## src/rtl/bj_hand.sv

```systemverilog
// Blackjack hand accumulator: pulls cards from the card generator, keeps the
// soft-ace adjusted total and sequences the deal, hit/stand or dealer draw.
module bj_hand #(
  parameter bit          DEALER_MODE = 1'b0,
  parameter int unsigned HIT_LIMIT   = 17,
  parameter int unsigned MAX_CARDS   = 8
) (
  input  logic       clk_i,
  input  logic       res_n_i,
  input  logic       start_i,
  input  logic       hit_i,
  input  logic       stand_i,
  input  logic [3:0] card_i,
  output logic       enc_o,
  output logic [4:0] score_o,
  output logic [3:0] ncards_o,
  output logic [3:0] last_card_o,
  output logic       soft_o,
  output logic       ready_o,
  output logic       bust_o,
  output logic       bj_o,
  output logic       done_o
);

  localparam int unsigned SW = 5;
  localparam int unsigned NW = 4;
  localparam int unsigned CW = 4;

  typedef enum logic [2:0] {
    S_IDLE,
    S_DRAW,
    S_ADJ,
    S_WAIT,
    S_FIN
  } state_e;

  state_e          state_q, state_d;
  logic [SW-1:0]   score_q, score_d;
  logic [NW-1:0]   ncards_q, ncards_d;
  logic [CW-1:0]   last_q, last_d;
  logic [NW-1:0]   aces_q, aces_d;
  logic            soft_q, soft_d;
  logic            ready_q, ready_d;
  logic            bust_q, bust_d;
  logic            bj_q, bj_d;
  logic            done_q, done_d;

  logic [CW-1:0]   card_v;
  logic            do_adj;
  logic [SW-1:0]   adj_score;

  // Face codes 12..15 count as 10; one soft ace is demoted when over 21.
  assign card_v    = (card_i > CW'(11)) ? CW'(10) : card_i;
  assign do_adj    = (score_q > SW'(21)) && (aces_q != '0);
  assign adj_score = do_adj ? (score_q - SW'(10)) : score_q;

  assign enc_o = (state_q == S_DRAW) && res_n_i && (card_i != '0);

  always_comb begin
    state_d  = state_q;
    score_d  = score_q;
    ncards_d = ncards_q;
    last_d   = last_q;
    aces_d   = aces_q;
    bust_d   = bust_q;
    bj_d     = bj_q;

    case (state_q)
      S_IDLE: ;
      S_DRAW: begin
        if (card_i != '0) begin
          score_d  = score_q + SW'(card_v);
          ncards_d = ncards_q + NW'(1);
          last_d   = card_v;
          if (card_v == CW'(11)) aces_d = aces_q + NW'(1);
          state_d  = S_ADJ;
        end
      end
      S_ADJ: begin
        score_d = adj_score;
        if (do_adj) aces_d = aces_q - NW'(1);
        if (adj_score > SW'(21)) begin
          bust_d  = 1'b1;
          state_d = S_FIN;
        end else if (adj_score == SW'(21)) begin
          if (ncards_q == NW'(2)) bj_d = 1'b1;
          state_d = S_FIN;
        end else if (ncards_q == NW'(MAX_CARDS)) begin
          state_d = S_FIN;
        end else if (ncards_q < NW'(2)) begin
          state_d = S_DRAW;
        end else begin
          state_d = S_WAIT;
        end
      end
      S_WAIT: begin
        if (DEALER_MODE) begin
          state_d = (score_q < SW'(HIT_LIMIT)) ? S_DRAW : S_FIN;
        end else if (stand_i) begin
          state_d = S_FIN;
        end else if (hit_i) begin
          state_d = S_DRAW;
        end
      end
      S_FIN: ;
      default: state_d = S_IDLE;
    endcase

    // A new hand pre-empts whatever is in progress.
    if (start_i) begin
      state_d  = S_DRAW;
      score_d  = '0;
      ncards_d = '0;
      last_d   = '0;
      aces_d   = '0;
      bust_d   = 1'b0;
      bj_d     = 1'b0;
    end

    soft_d  = (aces_d != '0);
    ready_d = (state_d == S_WAIT) && !DEALER_MODE;
    done_d  = (state_d == S_FIN);
  end

  always_ff @(posedge clk_i) begin
    if (!res_n_i) begin
      state_q  <= S_IDLE;
      score_q  <= '0;
      ncards_q <= '0;
      last_q   <= '0;
      aces_q   <= '0;
      soft_q   <= 1'b0;
      ready_q  <= 1'b0;
      bust_q   <= 1'b0;
      bj_q     <= 1'b0;
      done_q   <= 1'b0;
    end else begin
      state_q  <= state_d;
      score_q  <= score_d;
      ncards_q <= ncards_d;
      last_q   <= last_d;
      aces_q   <= aces_d;
      soft_q   <= soft_d;
      ready_q  <= ready_d;
      bust_q   <= bust_d;
      bj_q     <= bj_d;
      done_q   <= done_d;
    end
  end

  assign score_o     = score_q;
  assign ncards_o    = ncards_q;
  assign last_card_o = last_q;
  assign soft_o      = soft_q;
  assign ready_o     = ready_q;
  assign bust_o      = bust_q;
  assign bj_o        = bj_q;
  assign done_o      = done_q;

endmodule

```

## config.mk

```make
export PLATFORM = asap7
export DESIGN_NAME = bj_hand
export DESIGN_NICKNAME = d
export VERILOG_FILES = /design/src/rtl/bj_hand.sv
export SDC_FILE = /design/constraint.sdc
export NUM_CORES = 1
export LEC_CHECK = 0
export BUFFER_PORTS_ARGS = -buffer_cell BUFx2_ASAP7_75t_R
export CAP_MARGIN = 20
export CORE_ASPECT_RATIO = 1.5
export CORE_MARGIN = 1.2
export CORE_UTILIZATION = 35
export CORNER = BC
export CTS_CLUSTER_DIAMETER = 8
export DETAILED_ROUTE_END_ITERATION = 12
export PLACE_DENSITY_LB_ADDON = 0.12
export REMOVE_ABC_BUFFERS = 1
export SYNTH_ARGS = -nofsm -noshare
export SYNTH_HDL_FRONTEND = slang
export SYNTH_SLANG_ARGS = --single-unit
```

## constraint.sdc

```tcl
# times in ps, capacitances in fF
create_clock -name clk_i -period 250 [get_ports clk_i]
set_input_delay 25 -clock clk_i [delete_from_list [all_inputs] [get_ports clk_i]]
set_output_delay 25 -clock clk_i [all_outputs]
set_load 2 [all_outputs]
```

Yosys cells after proc, flatten, opt, wreduce, memory -nomap -nowiden
Index checks and enable logic that the tools add are counted.

word-level totals
  register bits after elaboration = 25
  word-level logic and storage cells = 64

operators by class
  order comparisons = 4
  equal/unequal tests = 11
  add/sub/neg operators = 5
  mux-type cells = 18
  reduce and logical (&&, ||, !) cells = 14
  bitwise gates (word level) = 2

operators with widths
  operator                                                    count
  2-to-1 mux 3 bit                                            7
  2-to-1 mux 4 bit                                            5
  one-hot mux 3 bit (4 select lines)                          1
  nonzero test 4 bit                                          3
  greater-than comparator 5 bit, second input constant        2
  2-to-1 mux 5 bit                                            2
  one-hot mux 5 bit (2 select lines)                          1
  equality test 3 x 2 -> 1 bit, second input constant         3
  adder 4 x 1 -> 4 bit, second input constant                 2
  equality test 4 bit, second input constant                  2
  one-hot mux 4 bit (2 select lines)                          1
  equality test 3 bit, second input constant                  2
  AND reduction 2 bit                                         3
  adder 5 x 4 -> 5 bit                                        1
  equality test 5 bit, second input constant                  1
  subtractor 5 x 4 -> 5 bit, second input constant            1
  equality test 4 x 2 -> 1 bit, second input constant         1
  greater-than comparator 4 bit, second input constant        1
  less-than comparator 4 x 2 -> 1 bit, second input constant  1
  AND reduction 4 bit                                         1
  OR reduction 2 bit                                          2
  subtractor 4 x 1 -> 4 bit, second input constant            1
  equality test 3 x 1 -> 1 bit, second input constant         1
  logical AND 1 bit                                           3
  other kinds (5)                                             6

Longest topological paths before layout
Gate-level depths: netlist (run 1).

  depth after elaboration = 9
  mapped depth = 10
  gate-level depth less buffers = 10

Worst setup path before layout (run 1)
Ideal clock, no wire load.

  path type = reg2reg
  start point = register score_q[1] (netlist: score_o[1])
  end point = register score_q[3] (netlist: score_o[3])
  slack = 43.1 ps
  data arrival time = 191.7 ps
  path buffers = 0
  setup time = 15.2 ps
  cell stages (with the launch flop) = 8
  clock period less this slack = 206.9 ps
  cell sequence = DFFHQNx1 > INVx2 > FAx1 > INVx1 > FAx1 > FAx1 > OA22x2 > OA211x2

on the way
  word-level cells in the longest chain between the ends = 4
  elaborated cells on any way between the ends = 7
  classes of those cells = add/sub (2); order compare (1); mux (3); reduce/logical (1)

RTL lines
  element                                 RTL line  RTL
  from (decl)                             38        logic [SW-1:0] score_q, score_d;
  from (signal assigned)                  139       score_q <= score_d;
  greater-than comparator 5 bit           54        assign do_adj = (score_q > SW'(21)) && (aces_q != '0);
  logical AND 1 bit                       54
  2-to-1 mux 5 bit                        55        assign adj_score = do_adj ? (score_q - SW'(10)) : score_q;
  one-hot mux 5 bit (2 select lines) (*)  68        case (state_q)

Mark *: on every way between the ends. The rest lies on a longest branch, timed or not. The select of a mux whose other input is x is not followed.
A chain may end at the register's enable or synchronous reset.

Worst setup path after layout (run 1)
  start point = register state_q[1]
  end point = output port enc_o

on the way
  word-level cells in the longest chain between the ends = 3

RTL lines
  element                          RTL line  RTL
  from (decl)                      37        state_e state_q, state_d;
  from (signal assigned)           138       state_q <= state_d;
  equality test 3 x 1 -> 1 bit     57        assign enc_o = (state_q == S_DRAW) && res_n_i && (card_i != '0);
  logical AND 1 bit (2 in series)  57
  to (decl)                        14        output logic enc_o,

Every way passes these cells.

==> qor.yml, run 1 <==
post-route-min-period_ps: 210
syn_inst: 170
numPortBuffers: 27
final_common_cell: "BUFx2"
drv_slew: 0
wl_m2_um: 149
cts_tree: "built"
drt_iter0_markers: 14
grt_overflow_total: 0
wl_m3_um: 216
dieArea_um2: 104
die_y_um: 11.9
root_buffer: "BUFx2"
slew_headroom_pct: 80.6
avgSynthCellArea_um2: 0.124
power_density_mw_per_mm2: 10200
peakVddDrop_uv: 1790
r2r-start: "score_o[1]"
yosysWarnings: 1
crit_required_ps: 225
hold_class: "input port to flop"
layout_common_cells: "BUFx2, INVx1, DFFHQNx1, AND2x2, AND3x1"
min_from: "res_n_i"
gr-usage-all-layers_pct: 4.96
vias: 1471
critPathLaunchType: "flop"
final_util_pct: 42.6
diodes: 0
ctsHoldBuffers: 0
placed_area_um2: 24.3
antenna_left: 0
ys_seq_elements: 24
r2r_setup_slack_ps: 40
tightest_slew_ps: 62.0
start_util_pct: 36.7
h-tree-depth: 1
cts_buffer_depth: 2
die_w_um: 8.74
rows: 34
synthFlopType: "DFFHQNx1"
area_delta_synth_final_pct: 16.2
crit_slowest_cell: "DFFHQNx1"
grt_pass1_vias: 1493
endpoint_kind: "output pin"
syn-cell-area_um2: 21.1
grt_pass1_wl_um: 661
design_area_um2: 24.5
clk_pin_slew_ps: 30
finalSetupViolations: 0
grtUsagem2_pct: 9.27
fin_total_pwr_uw: 249
grt_use_m4_pct: 1.37
async_reset_ff_share_pct: 0
ctsResizeCount: 0
dr.pass1.iters: 2
status: "complete, no violations"
place_ws_ps: 21.9
rsz0062_at_grt: "no"
min_to: "state_q[0]"
max_freq_mhz: 4750
whs_path_depth: 2
critical_path.top_delay_family: "simple AND/OR/NAND/NOR gates"
hpwl_um: 327
setup_ws_ps: 39.5
crit_arrival_ps: 186
n_fill_cell: 340
avgRoutedWirePerCell_um: 1.57
use_m3_pct: 11.0
pin_count: 28
grt_max_degree: 22
gp_routability_congestion: 0.511
vias_per_cell: 5.64
period_share_pct: 84.2
drive_above_1_share_pct: 42.5
path_max_fanout: 9
power_leakage_uw: 0.0155
cts_setup_buffers: 0
final.setup.tns_ps: 0
dr_wl_m4_um: 21
drt-total-wl_um: 411
critPathKind: "flop to output pin"
critPathMaxStageDelay_ps: 61
grt_busiest_layer: "M3"
skew_ps: 3.24
drv_cap: 0
clock_sinks: 24
drc: 0
seq_area_frac_synth_pct: 33.1
ys_types: 36
rr_endpoint: "score_o[3]"
path_buf_inv: 1
path_cells: "AND4x1 -> AND2x2 -> BUFx2"
core_um2: 57.5
insertion_delay_ps: 37
hold_viol: 0
cp-startpoint: "state_q[1]"
r2r_cells: 7
nets: 207
cts_inserted_buffers: 3
-- through the flow --
step	hold slack, ps	cells
2_1_floorplan	27.9	163
3_3_place_gp	45.3	258
3_5_place_dp	45.5	258
4_1_cts	2.85	261
5_1_grt	2.45	261
6_report	3.61	261
-- cells in the mapped netlist, types with 4 or more instances --
library cell / n / area, um2
INVx1: 26 / 1.14
DFFHQNx1: 24 / 7.00
AND2x2: 15 / 1.31
AND3x1: 12 / 1.05
OA21x2: 10 / 1.02
NOR2x1: 8 / 0.700
AO21x1: 7 / 0.612
NAND2x1: 7 / 0.612
AND4x1: 6 / 0.612
OA211x2: 4 / 0.467
OAI21x1: 4 / 0.467
-- area by class of cell --
type	instances	area (um2)	share of cell area, %
well taps	68	1.98	8.09
flip-flops and latches	24	7.00	28.5
inverters	28	1.25	5.11
repair buffers	27	1.97	8.03
clock buffers	3	0.219	0.892
multi-input cells	111	12.1	49.3
-- registers in the layout, indices dropped and copies added (netlist names) --
name / count
aces_q: 4
bj_o: 1
bust_o: 1
last_card_o: 4
ncards_o: 4
ready_o: 1
score_o: 5
soft_o: 1
state_q: 3
-- power breakdown --
group / switching, uW / leakage, uW / internal, uW
Combinational: 20.6 / 0.0114 / 17.6
Clock: 44.3 / 0.000130 / 16.5
Sequential: 2.93 / 0.00395 / 147
Total: 67.8 / 0.0155 / 181
-- logic make-up after synthesis --
logic type | share of synthesized area, %
adders and majority gates | 2.90
DFF | 33.1
AOI/OAI and AO/OA | 18.0
buffers and inverters | 9.53
xor gates and xnor gates | 3.11
and+or+nand+nor | 33.3
-- metal layers --
metal / vias to the layer above / share of wire, %
M7: - / 0
M2: 781 / 36
M1: 612 / -
M5: 0 / 5.8
M4: 23 / 5.1
M3: 55 / 53
M6: 0 / 0
-- worst max path at each step --
stage,end,slack (ps),cells after the start
floorplan,score_o[3],43,7
global placement,score_o[3],25,10
global route,score_o[4],31,8
CTS,score_o[3],39,7
detailed placement,score_o[3],22,10
finish,enc_o,40,3
No activity file was read; power rests on OpenSTA's default activity.
==> inputs of run 2 (changes only) <==
==> constraint.sdc (replaced) <==
# times in ps, capacitances in fF
create_clock -name clk_i -period 180 [get_ports clk_i]
set_input_delay 18 -clock clk_i [delete_from_list [all_inputs] [get_ports clk_i]]
set_output_delay 18 -clock clk_i [all_outputs]
set_load 2 [all_outputs]
==> run 2 against run 1 <==
  * The flow now finishes with violations (negative setup slack)
  * Setup slack worse by 51 ps
  * Cell count up 15%
  * Register-to-register slack worse by 51 ps
  * Die area stayed put
  * Count of clock-buffer cells in the layout up 1
  * Sequential share of layout area down 3.8 points
  * Sequential power up 38%
  * Global-route usage rose by 0.75 points
  * Via count up 16%
  * Clock power up 69%
  * Utilization increased by 6.7 points
  * Critical path depth increased by 4
==> qor.yml, run 2 (synthesis gave the netlist of run 1 again) <==
status: "finished with violations"  # was complete, no violations
violations: "negative setup slack"
path_max_fanout: 2  # was 9
rsz0062_at_grt: "yes"  # was no
crit_slowest_cell: "DFFHQNx1"  # unchanged
drv_cap: 0  # unchanged
grt_pass1_wl_um: 760  # was 661 um
critPathLaunchType: "flop"  # unchanged
dr.pass1.iters: 2  # unchanged
diodes: 0  # unchanged
root_buffer: "BUFx2"  # unchanged
crit_required_ps: 212  # was 225 ps
insertion_delay_ps: 38  # was 37 ps
peakVddDrop_uv: 3830  # was 1790 uV
largest_register_ffs: 5  # unchanged
path_cells: "NOR2x1 -> FAx1 -> INVx1 -> FAx1 -> FAx1 -> OA22x2 -> OA211x2"  # was AND4x1 -> AND2x2 -> BUFx2
drt_iter0_markers: 10  # was 14
hold_viol: 0  # unchanged
avgRoutedWirePerCell_um: 1.55  # was 1.57 um
critPathKind: "flop to flop"  # was flop to output pin
slew_headroom_pct: 80.8  # was 80.6%
cts_tree: "built"  # unchanged
gr-usage-all-layers_pct: 5.71  # was 4.96%
vias: 1704  # was 1471
hold_class: "input port to flop"  # unchanged
cts_inserted_buffers: 3  # unchanged
power_leakage_uw: 0.0209  # was 0.0155 uW
period_share_pct: 106
layout_common_cells: "BUFx3, BUFx2, INVx1, DFFHQNx1, AND2x2"  # was BUFx2, INVx1, DFFHQNx1, AND2x2, AND3x1
clock_sinks: 24  # unchanged
tightest_slew_ps: 61.5  # was 62.0 ps
start_util_pct: 36.7  # unchanged
endpoint_kind: "flop"  # was output pin
rows: 34  # unchanged
seq_area_um2: 7.03  # was 7.00 um2
grt_max_degree: 22  # unchanged
drc: 0  # unchanged
power_density_mw_per_mm2: 13500  # was 10200 mW/mm2
die_w_um: 8.74  # unchanged
core_um2: 57.5  # unchanged
dieArea_um2: 104  # unchanged
placed_area_um2: 27.2  # was 24.3 um2
max_freq_mhz: 5230
drv_slew: 0  # unchanged
multiInputGateArea_um2: 12.2  # was 12.1 um2
drt-total-wl_um: 462  # was 411 um
h-tree-depth: 1  # unchanged
area_delta_synth_final_pct: 34.5  # was 16.2%
vias_per_cell: 5.70  # was 5.64
critPathMaxStageDelay_ps: 45  # was 61 ps
clk_pin_slew_ps: 32  # was 30 ps
grt_overflow_total: 0  # unchanged
nets: 244  # was 207
hpwl_um: 369  # was 327 um
drive_above_1_share_pct: 54.1  # was 42.5%
die_y_um: 11.9  # unchanged
pin_count: 28  # unchanged
final_common_cell: "BUFx3"  # was BUFx2
skew_ps: 3.12  # was 3.24 ps
setup_ws_ps: -11.4  # was 39.5 ps
final.setup.tns_ps: -43.2  # was 0 ps
finalSetupViolations: 7  # was 0
n_fill_cell: 351  # was 340
cpMostUsedCell: "FAx1"
numPortBuffers: 27  # unchanged
gp_routability_congestion: 0.496  # was 0.511
design_area_um2: 28.4  # was 24.5 um2
crit_arrival_ps: 224  # was 186 ps
antenna_left: 0  # unchanged
post-route-min-period_ps: 191
grt_pass1_vias: 1799  # was 1493
cts_buffer_depth: 2  # unchanged
-- run 2: final cells by class --
| class | instances | share of cell area [%] |
|---|---|---|
| clock buffer | 4 | 1.18 |
| multi-input combinational | 111 | 43.1 |
| inverter | 28 | 4.47 |
| timing repair buffer | 64 | 19.6 |
| tap | 68 | 6.98 |
| sequential | 24 | 24.7 |
-- run 2: stage by stage --
step                      utilization [%]  std cells  total power (uW)  hold slack, ps  setup slack [ps]
after global routing                 49.4        299               395            6.65             -20.9
after CTS                            49.1        298               383            7.72             -12.1
after floorplan                         -        163               256            20.9             -26.9
final                                49.4        299               383            8.39             -11.4
after detailed placement             47.3        290               282            38.7             -31.0
after global placement               47.3        290               281            38.3             -27.8
-- run 2: critical path: cells and delay by family, from the launching register on --
family          cells  cell delay [ps]
flops               1               45
compound gates      2               40
buf+inv             1               12
fa+ha+maj           3               74
simple gates        1               14
-- run 2: layer usage --
| layer | GRT usage [%] | wire, um |
|---|---|---|
| M7 | 0 | 0 |
| M6 | 0 | 0 |
| M5 | 2.22 | 22 |
| M4 | 1.45 | 25 |
| M3 | 13.7 | 260 |
| M2 | 10.1 | 154 |
-- run 2: repair_timing --
action / CTS / global route
hold endpoints to repair: 1 / 0
pin swaps: 9 / 4
gates resized for setup: 10 / 1
hold buffers: 1 / 0
setup buffers: 3 / 1
endpoints found under the setup margin: 9 / 12
-- run 2: worst paths after layout --
path / startpoint / endpoint / slack [ps] / cells past startpoint
worst max-delay path: score_o[0] / score_o[3] / -11 / 7
worst min-delay path: res_n_i / state_q[0] / 8 / 3
worst max register to register: score_o[0] / score_o[3] / -11 / 7
worst min register to register: bj_o / bj_o / 48 / 2
-- run 2: power by group --
group | switching [uW] | leakage (uW) | internal (uW) | total [uW]
logic | 34.4 | 0.0166 | 39.0 | 73.4
clock network | 66.5 | 0.000217 | 36.2 | 103
registers | 2.54 | 0.00404 | 205 | 207
total | 103 | 0.0209 | 280 | 383
==> inputs of run 3 (changes only) <==
--- a/config.mk
+++ b/config.mk
@@ -5,14 +5,13 @@
 export SDC_FILE = /design/constraint.sdc
 export NUM_CORES = 1
 export LEC_CHECK = 0
-export BUFFER_PORTS_ARGS = -buffer_cell BUFx2_ASAP7_75t_R
 export CAP_MARGIN = 20
 export CORE_ASPECT_RATIO = 1.5
-export CORE_MARGIN = 1.2
 export CORE_UTILIZATION = 35
 export CORNER = BC
 export CTS_CLUSTER_DIAMETER = 8
 export DETAILED_ROUTE_END_ITERATION = 12
+export DONT_BUFFER_PORTS = 1
 export PLACE_DENSITY_LB_ADDON = 0.12
 export REMOVE_ABC_BUFFERS = 1
 export SYNTH_ARGS = -nofsm -noshare
==> run 3 against run 2 <==
  * The run still ends with negative setup slack unresolved
  * Flip-flop and latch count stayed put
  * Clock power hardly changed
  * Critical endpoint unchanged
  * Die area down 7.8%
  * Count of clock-buffer cells in the layout did not move
==> qor.yml, run 3 (synthesis gave the netlist of run 1 again) <==
numPortBuffers: 0  # was 27
critPathKind: "flop to flop"  # unchanged
layout.cells.non_filler: 274  # was 299
layout_common_cells: "BUFx3, INVx1, DFFHQNx1, AND2x2, AND3x1"  # was BUFx3, BUFx2, INVx1, DFFHQNx1, AND2x2
slew_headroom_pct: 82.6  # was 80.8%
largest_register_ffs: 5  # unchanged
grt_overflow_total: 0  # unchanged
dr.pass1.iters: 2  # unchanged
dp.cells: 261  # was 290
power_switching_uw: 96.5  # was 103 uW
vias: 1531  # was 1704
hpwl_um: 337  # was 369 um
start_util_pct: 36.7  # unchanged
insertion_delay_ps: 38  # about the same
vias_per_cell: 5.59  # was 5.70
final_util_pct: 45.7  # was 49.4%
final_common_cell: "BUFx3"  # unchanged
setup_ws_ps: -12.2  # was -11.4 ps
h-tree-depth: 1  # unchanged
cts_inserted_buffers: 3  # unchanged
drt-total-wl_um: 421  # was 462 um
violations: "negative setup slack"  # unchanged
area_delta_synth_final_pct: 24.4  # was 34.5%
power_density_mw_per_mm2: 13900  # was 13500 mW/mm2
hold_class: "input port to flop"  # unchanged
cts_tree: "built"  # unchanged
drc: 0  # unchanged
n_fill_cell: 310  # was 351
grt_pass1_vias: 1564  # was 1799
hold_viol: 0  # unchanged
root_buffer: "BUFx2"  # unchanged
critPathLaunchType: "flop"  # unchanged
grt_max_degree: 22  # unchanged
diodes: 0  # unchanged
crit_arrival_ps: 223  # was 224 ps
status: "finished with violations"  # unchanged
peakVddDrop_uv: 3140  # was 3830 uV
grt_pass1_wl_um: 693  # was 760 um
avgRoutedWirePerCell_um: 1.54  # was 1.55 um
endpoint_kind: "flop"  # unchanged
rows: 34  # unchanged
post-route-min-period_ps: 192  # was 191 ps
die_w_um: 8.34  # was 8.74 um
skew_ps: 3.90  # was 3.12 ps
die_y_um: 11.5  # was 11.9 um
drt_iter0_markers: 22  # was 10
gr-usage-all-layers_pct: 5.68  # was 5.71%
combPwrFrac_pct: 15.9  # was 19.2%
tightest_slew_ps: 55.5  # was 61.5 ps
period_share_pct: 107  # was 106%
clock_sinks: 24  # unchanged
gp_routability_congestion: 0.515  # was 0.496
internal_power_uw: 270  # was 280 uW
antenna_left: 0  # unchanged
crit_required_ps: 211  # was 212 ps
clk_pin_slew_ps: 32  # about the same
nets: 219  # was 244
power_frac_seq_pct: 56.6  # was 54.0%
power_leakage_uw: 0.0191  # was 0.0209 uW
pin_count: 28  # unchanged
drv_cap: 0  # unchanged
core_um2: 57.5  # unchanged
sw_frac_of_total_pct: 26.4  # was 27.0%
dieArea_um2: 96.0  # was 104 um2
cts_buffer_depth: 2  # unchanged
finalSetupViolations: 7  # unchanged
path_max_fanout: 2  # unchanged
drive_above_1_share_pct: 48.5  # was 54.1%
rsz0062_at_grt: "yes"  # unchanged
drv_slew: 0  # unchanged
max_freq_mhz: 5200  # was 5230 MHz
p_clk_share_pct: 27.5  # was 26.8%
## run 3: changes by cell type in the layout (fill, tap and decap cells not counted)
cell	change
AND4x1	+1
AND2x2	+1
AND2x4	-1
BUFx2	-23
DFFHQNx2	+1
BUFx3	+2
BUFx6f	-4
AND4x2	-1
DFFHQNx1	-1
## run 3: per-stage QoR
stage          TNS, ps  cell area [um2]  total power, uW  hold WS, ps  setup WS [ps]
3_5_place_dp     -63.8             25.1              269         21.7          -14.4
6_report         -41.3             26.3              366         2.75          -12.2
2_1_floorplan    -89.8             20.4              256         20.9          -26.9
4_1_cts          -34.6             26.2              370         1.14          -11.8
3_3_place_gp     -57.3             25.1              269         21.4          -11.7
5_1_grt          -81.3             26.3              378        0.863          -19.6
## run 3: path summary, 6_finish.rpt
kind / end / slack [ps] / startpoint / cells past startpoint
hold / removal: ready_o / 3 / start_i / 2
hold reg to reg: ncards_o[2] / 53 / ncards_o[1] / 2
setup reg to reg: score_o[3] / -12 / score_o[0] / 7
setup / recovery: score_o[3] / -12 / score_o[0] / 7
## run 3: layout make-up
class                           count  area (um2)  area share [%]
Multi-Input combinational cell    111        12.2            46.3
Timing Repair Buffer               39        3.47            13.2
Sequential cell                    24        7.04            26.8
Tap cell                           68        1.98            7.55
Inverter                           28        1.27            4.83
Clock buffer                        4       0.335            1.28
## run 3: critical path, cell delays in order (launching register included)
cell	delay, ps
DFFHQNx1	45
NOR2x1	14
FAx1	16
INVx1	12
FAx1	21
FAx1	37
OA22x2	21
OA211x2	19
## run 3: repair_timing
item	4_1_cts	5_1_grt
gates resized for setup	5	0
endpoints found under the hold margin	4	0
pin swaps	11	6
setup endpoints to repair	9	11
hold buffers	4	0
setup buffers	4	1
## run 3: per-layer routing
layer	GRT usage, %	up-vias	wire length, um
M1	-	636	-
M2	11.0	803	152
M3	12.4	66	217
M4	1.67	26	25
M5	2.47	0	26
M6	0	0	0
M7	0	-	0
## run 3: power groups by stage
stage | sequential (uW) | combinational, uW | clock [uW]
6_report | 207 | 58.1 | 101
5_1_grt | 208 | 60.9 | 109
4_1_cts | 208 | 58.1 | 105
3_5_place_dp | 215 | 53.7 | 0
3_3_place_gp | 215 | 53.5 | 0
2_1_floorplan | 216 | 39.9 | 0
